File: config.mk
export PLATFORM = asap7
export DESIGN_NAME = alu_result_stage
export DESIGN_NICKNAME = d
export VERILOG_FILES = /design/src/rtl/alu_result_stage.sv
export SDC_FILE = /design/constraint.sdc
export NUM_CORES = 1
export LEC_CHECK = 0
export BUFFER_PORTS_ARGS = -buffer_cell BUFx2_ASAP7_75t_R
export CAP_MARGIN = 20
export CORE_ASPECT_RATIO = 1.75
export CORE_UTILIZATION = 54
export CORNER = WC
export CTS_BUF_LIST = BUFx8_ASAP7_75t_R
export DETAILED_ROUTE_END_ITERATION = 12
export PLACE_DENSITY = 0.79
export RECOVER_POWER = 50
export SYNTH_ARGS = -nofsm -noshare
export SYNTH_HDL_FRONTEND = slang
export SYNTH_SLANG_ARGS = --single-unit
File: constraint.sdc
# times in ps, capacitances in fF
create_clock -name clk -period 400 [get_ports clk]
set_input_delay 80 -clock clk [delete_from_list [all_inputs] [get_ports clk]]
set_output_delay 80 -clock clk [all_outputs]
set_load 1 [all_outputs]
File: src/rtl/alu_result_stage.sv
// ALU result stage: accepts results, keeps the accumulator and sticky error,
// and queues {data, zero, neg, err} entries in a small FIFO for the consumer.
module alu_result_stage #(
  parameter int n     = 16,
  parameter int depth = 4
) (
  input  logic                       clk,
  input  logic                       rst,
  input  logic                       res_valid,
  output logic                       res_ready,
  input  logic [n-1:0]               res_data,
  input  logic                       res_err,
  input  logic                       acc_load,
  input  logic                       acc_clr,
  output logic [n-1:0]               acc_val,
  output logic                       out_valid,
  input  logic                       out_ready,
  output logic [n-1:0]               out_data,
  output logic                       out_zero,
  output logic                       out_neg,
  output logic                       out_err,
  output logic [$clog2(depth):0]     count,
  output logic                       err_sticky
);

  localparam int aw = $clog2(depth);
  localparam int cw = aw + 1;

  logic [n-1:0]     mem_data [depth];
  logic [depth-1:0] mem_zero;
  logic [depth-1:0] mem_neg;
  logic [depth-1:0] mem_err;
  logic [aw-1:0]    wr_ptr;
  logic [aw-1:0]    rd_ptr;
  logic             push;
  logic             pop;

  // Full refuses a push even when a pop happens in the same cycle.
  assign res_ready = (count != cw'(depth));
  assign out_valid = (count != '0);
  assign push      = res_valid & res_ready;
  assign pop       = out_valid & out_ready;

  assign out_data = out_valid ? mem_data[rd_ptr] : '0;
  assign out_zero = out_valid & mem_zero[rd_ptr];
  assign out_neg  = out_valid & mem_neg[rd_ptr];
  assign out_err  = out_valid & mem_err[rd_ptr];

  // Storage is not reset; out_valid gates stale contents after a reset.
  always_ff @(posedge clk) begin
    if (push) begin
      mem_data[wr_ptr] <= res_data;
      mem_zero[wr_ptr] <= (res_data == '0);
      mem_neg[wr_ptr]  <= res_data[n-1];
      mem_err[wr_ptr]  <= res_err;
    end
  end

  always_ff @(posedge clk or posedge rst) begin
    if (rst) begin
      wr_ptr     <= '0;
      rd_ptr     <= '0;
      count      <= '0;
      acc_val    <= '0;
      err_sticky <= 1'b0;
    end else begin
      if (push) wr_ptr <= wr_ptr + aw'(1);
      if (pop)  rd_ptr <= rd_ptr + aw'(1);
      case ({push, pop})
        2'b10:   count <= count + cw'(1);
        2'b01:   count <= count - cw'(1);
        default: count <= count;
      endcase
      if (acc_clr)
        acc_val <= '0;
      else if (push && acc_load)
        acc_val <= res_data;
      // A new error in the same cycle as a clear must not be lost.
      if (push && res_err)
        err_sticky <= 1'b1;
      else if (acc_clr)
        err_sticky <= 1'b0;
    end
  end

  control_known: assert property (@(posedge clk) disable iff (rst)
    !$isunknown({res_valid, out_ready, acc_load, acc_clr}));

endmodule

## Yosys cells after proc, flatten, opt, wreduce, memory -nomap -nowiden

Memory sizes are Yosys's and may differ from the RTL's.
Cells that the tools add are included.
W data, S select, Z words.

| storage, ports and cells | value |
|---|---|
| bits in registers | 36 |
| bits in writable memories | 64 |
| bits in latches | 0 |
| output and inout bits | 41 |
| word-level logic and storage cells | 51 |
| memories | 1 |
| memory bits (read-only) | 0 |

| cells by class | value |
|---|---|
| reduce and logical (&&, ||, !) cells | 8 |
| mux-type cells | 19 |
| divide/modulo/power cells | 0 |
| $mul | 0 |
| equal/unequal tests | 3 |
| $add $sub $neg | 4 |
| bitwise operators | 5 |
| order comparisons | 3 |
| shifts and indexed selects | 0 |

Memories:

| memory | words | width | rd ports | clocked after Yosys merged registers in | wr ports | line | text |
|---|---|---|---|---|---|---|---|
| mem_data | 4 | 16 | 1 | 0 | 1 | 29 | `logic [n-1:0] mem_data [depth];` |

Operators with widths:

| cell | number |
|---|---|
| $mux W16 | 3 |
| $logic_not A16 Y1 | 1 |
| $bwmux W4 | 3 |
| $mux W1 | 8 |
| $bmux W1 S2 | 3 |
| $lt A2 B3 Y1 const B | 2 |
| $pmux W3 S2 | 1 |
| $reduce_bool A2 Y1 | 3 |
| $and A1 B1 Y1 | 5 |
| $add A2 B1 Y2 const B | 2 |
| $add A3 B1 Y3 const B | 1 |
| $logic_and A1 B1 Y1 | 3 |
| $ne A3 B3 Y1 const B | 1 |
| $reduce_bool A3 Y1 | 1 |
| $sub A3 B1 Y3 const B | 1 |
| $demux W1 S2 | 1 |
| $eq A2 B1 Y1 const B | 1 |
| $eq A2 B2 Y1 const B | 1 |
| $ge A2 B1 Y1 const B | 1 |

## Longest topological paths before layout

Gate-level depths: netlist of run 1.

| depth | value |
|---|---|
| depth after elaboration | 5 |
| mapped depth | 7 |

## Worst setup path after synthesis of run 1

Ideal clock, no wire load.

| timing path | value |
|---|---|
| path kind | register -> output |
| start point | register rd_ptr[0] |
| end point | output out_data[15] |
| cell stages (with the launch flop) | 8 |
| slack | -24.0 ps |
| data arrival time | 344.0 ps |
| data required time | 320.0 ps |
| cell sequence | DFFASRHQNx1 BUFx3 INVx2 BUFx4f BUFx2 OA211x2 OA21x2 BUFx2 |

| on the way | value |
|---|---|
| longest elaborated chain between the ends | 2 |

RTL lines:

| element | line | text |
|---|---|---|
| start: declaration | 34 | `logic [aw-1:0] rd_ptr;` |
| start signal: assignment | 68 | `if (pop) rd_ptr <= rd_ptr + aw'(1);` |
| $mem_v2 Z4 W16 | n/a |  |
| $mux W16 | 44 | `assign out_data = out_valid ? mem_data[rd_ptr] : '0;` |
| end: declaration | 18 | `output logic [n-1:0] out_data,` |

Every way passes these cells.

## Worst setup path after layout of run 1

| timing path | value |
|---|---|
| start point | register rd_ptr[0] |
| end point | output out_data[13] |

Same word-level chain as after synthesis.

==> impl_metrics.yaml, run 1 <==
outcome:
  status: "complete, but fails checks"
  failed_checks: "negative setup slack"
finish:
  area_delta_synth_final_pct: 16.2
  drive_gt1_share_pct: 37.1
  multi_input_area_um2: 28.9
  finalNonFillerCells: 693
  fin_area_um2: 76.2
  regArea_um2: 30.1
  fillerInstances: 636
  final_nets: 605
  fin_util_pct: 64.4
  antenna_cells: 0
timing:
  fmax_mhz: 2060
  worst_slack_ps: -85.5
  clock_skew_ps: 4.48
  min_period_ps: 485
  period_share_pct: 121
  setup_violations: 19
  slew_violations: 0
  final-hold-violation-count: 0
  setup_tns_ps: -1541
  slew-limit-headroom_pct: 51.3
  worst_slew_pin_slew_ps: 156
  rsz0062_at_grt: "yes"
global_route:
  grt_pass1_wl_um: 2230
  grt_overflow: 0
  track_usage_pct: 10.1
  grt_pass1_vias: 4431
  grt_max_degree: 37
clock_tree:
  clk_pin_slew_worst_paths_ps: 27
  cts_buffer_depth: 2
  root_buffer: "BUFx8"
  cts_buffers: 9
  clock_latency_ps: 77
  cts.sinks: 96
  cts_tree: "done"
  cts_max_level: 3
detailed_routing:
  wl_per_cell_um: 2.02
  drt_iter0_markers: 99
  dr.pass1.iters: 4
  drt_wl_total_um: 1400
  drc: 0
  vias_per_cell: 6.78
  ant_nets: 0
  vias: 4699
setup_path:
  cp.required_ps: 320
  critical_path.top_delay_family: "buffers and inverters"
  startpoint_type: "register"
  endpoint_kind: "primary output"
  crit_path_cell_trace: "INVx2 -> BUFx12f -> NAND2x1 -> OA211x2 -> OA21x2 -> BUFx3"
  ff2ff_setup_slack_ps: 11
  crit_buf_inv: 3
  path_class: "register to primary output"
  slowest_stage: "DFFASRHQNx1"
  worstPathMaxFanout: 17
  cp.arrival_ps: 405
  reg2regPathDepth: 5
  crit_start: "rd_ptr[0]"
  worstSetupEndpoint: "out_data[13]"
  r2r-end: "mem_zero[1]"
  worst-path-stages: 6
  max_stage_delay_ps: 104
  rr_startpoint: "count[0]"
synth:
  syn_avg_cell_area_um2: 0.134
  ys_seq_area_share_pct: 45.9
  syn-instance-count: 491
  yosysUniqueCellTypes: 30
  synth_warnings: 1
  synth_seq_cells: 96
  netlist_area_um2: 65.6
place:
  gp_congestion: 0.586
  placed_area_um2: 73.0
  dp_hpwl_um: 1030
  dp_cells: 670
  io_buffers: 63
power_and_ir_drop:
  vdd_drop_max_mv: 4.40
  power_mw: 1.17
  power.density_mw_per_mm2: 15400
  p_leak_nw: 822
floorplanning:
  num_io_pins: 64
  die_w_um: 10.3
  dieArea_um2: 171
  num_rows: 53
  die_y_um: 16.6
  start_util_pct: 55.5
  core_area_um2: 118
run:
  drv.max_cap_violation_count: 0
worst_hold_path:
  min_path_type: "primary input to async pin"
## flip-flops by register name, summed over array words and instances, names as in the netlist, 2 cells and up
register and flops:
mem_zero 4, rd_ptr 2, mem_neg 3, wr_ptr 2
mem_err 4, acc_val 16, mem_data 61, count 3
## stage by stage
step	hold WS, ps	setup WS, ps
after CTS	39.6	-85.9
after floorplan	87.5	2.35
final	38.0	-85.5
after global routing	39.9	-94.1
after detailed placement	96.6	0.907
after global placement	95.9	2.98
## layout make-up
type                            instances  share of cell area, %
Sequential cell                        96                   39.5
Tie cell                               24                   1.38
Clock buffer                           10                   2.30
Timing Repair Buffer                   96                   10.5
Tap cell                              106                   4.06
Clock inverter                          6                  0.555
Inverter                               64                   3.77
Multi-Input combinational cell        291                   37.9
## routing by layer
layer,track usage (%),vias to the layer above,wire length [um]
M1,-,1799,-
M2,20.5,2566,463
M3,22.6,282,760
M4,2.42,52,114
M5,3.31,0,63
M6,0,0,0
M7,0,-,0
## cell families (layout without fill, tap and decap cells)
| family | count (synthesis) | after routing | synth area share [%] |
|---|---|---|---|
| compound gates | 158 | 158 | 25.2 |
| xor+xnor | 4 | 4 | 0.978 |
| buf+inv | 103 | 176 | 9.94 |
| flops | 96 | 96 | 45.9 |
| other cells | 1 | 24 | 0.0667 |
| simple gates | 129 | 129 | 17.9 |
## Yosys cell counts
cell type / n / area share (%)
AO22x1: 6 / 1.2
AO21x1: 58 / 7.7
BUFx2: 22 / 2.4
AOI21x1: 2 / 0.36
AO22x2: 10 / 2.2
BUFx3: 5 / 0.67
OA21x2: 23 / 3.6
AND3x1: 36 / 4.8
OR5x1: 2 / 0.36
OR2x2: 1 / 0.13
TIEHIx1: 1 / 0.067
DFFASRHQNx1: 24 / 14
INVx1: 63 / 4.2
AND2x2: 2 / 0.27
NAND2x2: 3 / 0.67
XNOR2x2: 3 / 0.73
BUFx4f: 3 / 0.53
OR3x1: 4 / 0.53
BUFx6f: 9 / 2.0
INVx2: 1 / 0.089
OA211x2: 41 / 7.3
NAND3x1: 1 / 0.24
OR4x1: 2 / 0.31
AND3x4: 1 / 0.31
XOR2x2: 1 / 0.24
AO21x2: 17 / 2.6
NAND2x1: 38 / 5.1
DFFHQNx1: 72 / 32
NOR2x1: 39 / 5.2
AO32x1: 1 / 0.18
## cell usage in the layout (no fill, tap or decap), drive strengths merged, types with 3 or more instances in the layout
cell       synthesis  final
DFFHQN            72     72
OA21              23     23
INV               64     70
XNOR2              3      3
AO22              16     16
NAND2             41     41
AND3              37     37
AO21              75     75
TIEHI              1     24
BUF               39    106
DFFASRHQN         24     24
OA211             41     41
OR3                4      4
NOR2              39     39
## worst reg2reg max path, stage by stage (launching register included)
cell and delay (ps):
DFFASRHQNx1 99, BUFx2 45, NAND2x2 21, OA211x2 76, NAND2x2 72, OA21x2 57
## worst min-delay path by stage
stage / startpoint / endpoint / slack [ps] / cells past startpoint
floorplan: out_ready / rd_ptr[0] / 88 / 2
global placement: mem_data[2][4] / mem_data[2][4] / 96 / 2
detailed placement: mem_data[1][0] / mem_data[1][0] / 97 / 2
CTS: rst / acc_val[0] / 40 / 2
global route: rst / acc_val[0] / 40 / 2
finish: rst / acc_val[1] / 38 / 2
## timing repair
item | CTS | global route
cloned | 0 | 0
hold buffers | 0 | 0
pin swaps | 0 | 2
endpoints found under the setup margin | 22 | 24
setup buffers | 4 | 4
resized for setup | 14 | 11
## power by group
| part | internal, mW | switching [mW] | total (mW) |
|---|---|---|---|
| clock network | 0.0709 | 0.0758 | 0.147 |
| logic | 0.322 | 0.269 | 0.592 |
| registers | 0.379 | 0.0551 | 0.435 |
| total | 0.772 | 0.400 | 1.17 |
Note: power is estimated with default switching activity, not from simulation.
==> run 2, diff against run 1 <==
Settings changed: PLACE_DENSITY 0.79 to 0.77.
==> run 2 against run 1 <==
The run still ends with negative setup slack unresolved; clock-buffer cell count fell by 1; hold slack worse by 1.1 ps; global-route usage increased by 0.14 points; critical path depth is 1 higher; sequential power hardly changed; combinational power rose by 11%; worst setup slack got worse by 5.2 ps; wire length is 3.6% higher.
==> impl_metrics.yaml, run 2 (same netlist as run 1, synthesis figures left out) <==
global_route:
  grt_pass1_wl_um: 2240
  track_usage_pct: 10.3
  grtUsagem4_pct: 2.44
  gr-max-usage-layer: "M3"
  grt_use_m2_pct: 19.3
  m3_usage_pct: 24.2
  grt_overflow: 0
  grt_max_degree: 27
  grt_pass1_vias: 4459
timing:
  fin_hold_ws_ps: 36.9
  slew_violations: 0
  rsz0062_at_grt: "yes"
  fmax_mhz: 2040
  worst_slack_ps: -90.7
  clock_skew_ps: 6.01
  slew-limit-headroom_pct: 48.5
  setup_tns_ps: -1637
  worst_slew_pin_slew_ps: 165
  setup_violations: 21
  min_period_ps: 491
  final-hold-violation-count: 0
  period_share_pct: 123
setup_path:
  r2r-end: "mem_zero[2]"
  worstPathMaxFanout: 5
  ff2ff_setup_slack_ps: 0.3
  path_class: "register to primary output"
  cp.arrival_ps: 411
  endpoint_kind: "primary output"
  startpoint_type: "register"
  max_stage_delay_ps: 101
  rr_startpoint: "count[1]"
  slowest_stage: "DFFASRHQNx1"
  crit_path_cell_trace: "INVx2 -> BUFx6f -> BUFx12f -> NAND2x2 -> OA211x2 -> OA21x2 -> BUFx3"
  reg2regPathDepth: 6
  cp.required_ps: 320
place:
  dp_hpwl_um: 1040
  post-place-ws_ps: -11.4
  gp_congestion: 0.559
  placed_area_um2: 73.4
  io_buffers: 63
finish:
  final_cell_mix: "DFFHQNx1, BUFx2, INVx1"
  largest_register_ffs: 61
  area_delta_synth_final_pct: 20.4
  fin_area_um2: 79.0
  final_common_cell: "DFFHQNx1"
  reg_top3: "mem_data x61, acc_val x16"
  final_nets: 616
  top_register: "mem_data"
  drive_gt1_share_pct: 39.7
  antenna_cells: 0
clock_tree:
  cts_buffer_depth: 2
  cts_tree: "done"
  cts_max_level: 3
  root_buffer: "BUFx8"
  cts.sinks: 96
  clk_pin_slew_worst_paths_ps: 29
  clock_latency_ps: 79
  cts_hold_buf: 0
  cts_buffers: 9
detailed_routing:
  wl_per_cell_um: 2.07
  dr.pass1.iters: 4
  vias_per_cell: 6.77
  vias: 4761
  drt_wl_total_um: 1450
  drc: 0
  ant_nets: 0
  drt_iter0_markers: 123
floorplanning:
  num_rows: 53
  die_y_um: 16.6
  start_util_pct: 55.5
  core_area_um2: 118
  die_w_um: 10.3
  num_io_pins: 64
  dieArea_um2: 171
outcome:
  status: "complete, but fails checks"
  failed_checks: "negative setup slack"
power_and_ir_drop:
  p_leak_nw: 872
  vdd_drop_max_mv: 4.69
  power.density_mw_per_mm2: 15700
  power_mw: 1.24
run:
  drv.max_cap_violation_count: 0
worst_hold_path:
  min_path_type: "primary input to async pin"
run 2: changes by cell type in the layout (fill, tap and decap cells not counted), sizes merged:
cell	change
INV	-1
CKINVDC	+1
BUF	+10
run 2: power breakdown:
part           internal, mW  switching [mW]  total [mW]
combinational         0.371           0.287       0.658
clock                0.0666          0.0800       0.147
sequential            0.379          0.0584       0.438
total                 0.816           0.425        1.24
run 2: worst max-delay path, delay by kind of cell (launching register included):
| family | cells | cell delay, ps |
|---|---|---|
| AO/OA/AOI/OAI | 2 | 96 |
| flip-flops | 1 | 101 |
| buffers and inverters | 4 | 121 |
| AND/OR/NAND/NOR | 1 | 14 |
run 2: cell type report:
class                           instances  area [um2]
Fill cell                             629        39.3
Clock inverter                          6       0.758
Inverter                               64        2.86
Sequential cell                        96        30.1
Clock buffer                            9        1.57
Timing Repair Buffer                  107        10.1
Tap cell                              106        3.09
Multi-Input combinational cell        291        29.4
Tie cell                               24        1.05
run 2: what timing repair did:
item	in CTS	in global routing
gates cloned	2	1
setup buffers	11	4
endpoints found under the setup margin	20	23
pin swaps	8	6
gates resized for setup	48	13
run 2: worst max-delay path by stage:
stage,from,cells after the start,end
after floorplan,rd_ptr[0],7,out_data[15]
after global placement,rd_ptr[0],5,out_data[13]
after detailed placement,rd_ptr[0],5,out_data[13]
after CTS,rd_ptr[0],7,out_data[14]
after global routing,rd_ptr[0],7,out_data[5]
final,rd_ptr[0],7,out_data[14]
run 2: per-layer routing:
layer	wire length, um	share of wire [%]
M2	468	32
M3	818	56
M4	112	7.7
M5	53	3.6
M6	0	0
M7	0	0
run 2: stage by stage:
step	cells	utilization, %
after global routing	703	66.8
after global placement	672	62.1
after floorplan	514	-
after detailed placement	672	62.1
final	703	66.8
after CTS	700	66.6
==> run 3, diff against run 2 <==
Settings changed: PLACE_DENSITY 0.77 to 0.8.
==> run 3 against run 2 <==
The run still ends with negative setup slack unresolved; clock-buffer cell count rose by 1; hold slack improved by 4.3 ps; clock skew shrank 1.3 ps; critical path depth decreased by 1; highest routed layer unchanged; sequential cell count did not move; largest cell class unchanged; wire length decreased by 1.5%; largest power group unchanged; worst setup slack improved by 6.8 ps; non-clock buffer count decreased by 4.
==> impl_metrics.yaml, run 3 (same netlist as run 1, synthesis figures left out) <==
outcome:
  status: "complete, but fails checks"
  failed_checks: "negative setup slack"
clock_tree:
  cts.sinks: 96
  root_buffer: "BUFx8"
  cts_tree: "done"
  clk_pin_slew_worst_paths_ps: 26
  cts_hold_buf: 0
  clock_latency_ps: 78
  cts_max_level: 3
  cts_buffers: 9
  cts_buffer_depth: 2
finish:
  largest_register_ffs: 61
  drive_gt1_share_pct: 37.7
  fin_area_um2: 77.3
  final_cell_mix: "DFFHQNx1, BUFx2, INVx1"
  area_delta_synth_final_pct: 17.9
  antenna_cells: 0
  final_nets: 612
  top_register: "mem_data"
  fillerInstances: 600
  final_common_cell: "DFFHQNx1"
  reg_top3: "mem_data x61, acc_val x16"
power_and_ir_drop:
  power.density_mw_per_mm2: 15600
  p_leak_nw: 845
  vdd_drop_max_mv: 4.37
  power_mw: 1.20
worst_hold_path:
  min_path_type: "primary input to register"
setup_path:
  cp.required_ps: 320
  startpoint_type: "register"
  worstPathMaxFanout: 9
  cp.arrival_ps: 404
  path_class: "register to primary output"
  endpoint_kind: "primary output"
detailed_routing:
  vias: 4753
  drc: 0
  drt_wl_total_um: 1430
  ant_nets: 0
  dr.pass1.iters: 4
  wl_per_cell_um: 2.04
  vias_per_cell: 6.79
  drt_iter0_markers: 108
timing:
  period_share_pct: 121
  fmax_mhz: 2070
  final-hold-violation-count: 0
  setup_violations: 21
  rsz0062_at_grt: "yes"
  worst_slack_ps: -83.9
  slew-limit-headroom_pct: 47.4
  min_period_ps: 484
  slew_violations: 0
  fin_hold_ws_ps: 41.2
  clock_skew_ps: 4.71
  worst_slew_pin_slew_ps: 168
global_route:
  m3_usage_pct: 22.2
  grtUsagem4_pct: 2.56
  track_usage_pct: 10.2
  grt_pass1_wl_um: 2210
  grt_pass1_vias: 4382
  grt_use_m2_pct: 20.7
  gr-max-usage-layer: "M3"
  grt_max_degree: 25
  grt_overflow: 0
floorplanning:
  start_util_pct: 55.5
  die_w_um: 10.3
  num_rows: 53
  dieArea_um2: 171
  core_area_um2: 118
  die_y_um: 16.6
  num_io_pins: 64
place:
  gp_congestion: 0.575
  placed_area_um2: 73.0
  dp_hpwl_um: 998
  io_buffers: 63
run:
  drv.max_cap_violation_count: 0
## run 3: final timing paths
path | cells past startpoint | slack, ps | start | endpoint
max in group asynchronous | 3 | 294 | rst | acc_val[10]
min in group asynchronous | 3 | 65 | rst | acc_val[0]
hold / removal | 3 | 41 | out_ready | rd_ptr[0]
hold reg to reg | 2 | 98 | mem_data[2][3] | mem_data[2][3]
setup reg to reg | 6 | 6 | count[0] | mem_data[1][1]
setup / recovery | 6 | -84 | rd_ptr[0] | out_data[15]
## run 3: through the flow
stage,utilization [%],setup TNS (ps),setup slack [ps],std cells
5_1_grt,65.4,-1887,-92.9,700
4_1_cts,64.8,-1491,-81.7,695
3_5_place_dp,61.8,0,1.88,670
2_1_floorplan,-,0,2.35,514
6_report,65.4,-1569,-83.9,700
3_3_place_gp,61.8,0,5.91,670
## run 3: final cells by class
| type | count | area, um2 | area share [%] |
|---|---|---|---|
| flip-flops and latches | 96 | 30.1 | 38.9 |
| multi-input cells | 291 | 28.9 | 37.4 |
| repair buffers | 103 | 9.08 | 11.8 |
| well taps | 106 | 3.09 | 4.00 |
| inverters | 64 | 2.89 | 3.74 |
| clock buffers | 10 | 1.75 | 2.26 |
| tie cells | 24 | 1.05 | 1.36 |
| clock inverters | 6 | 0.423 | 0.547 |
## run 3: report_power, final
part	internal [mW]	switching [mW]
clock	0.0709	0.0759
combinational	0.345	0.277
sequential	0.379	0.0550
## run 3: what timing repair did
action / CTS / global route
setup buffers: 7 / 4
cloned: 3 / 2
setup endpoints to repair: 22 / 24
pin swaps: 0 / 11
hold endpoints to repair: 0 / 0
gates resized for setup: 26 / 25
## run 3: worst max-delay path, stage by stage (launching register included)
cell	delay [ps]
DFFASRHQNx1	101
BUFx3	49
BUFx12f	35
NAND2x1	14
OA211x2	55
OA21x2	40
BUFx2	31
## run 3: routing by layer
layer  routed length (um)  part of all wire, %
M7                      0                    0
M6                      0                    0
M5                     62                  4.3
M4                    145                   10
M3                    758                   53
M2                    464                   32
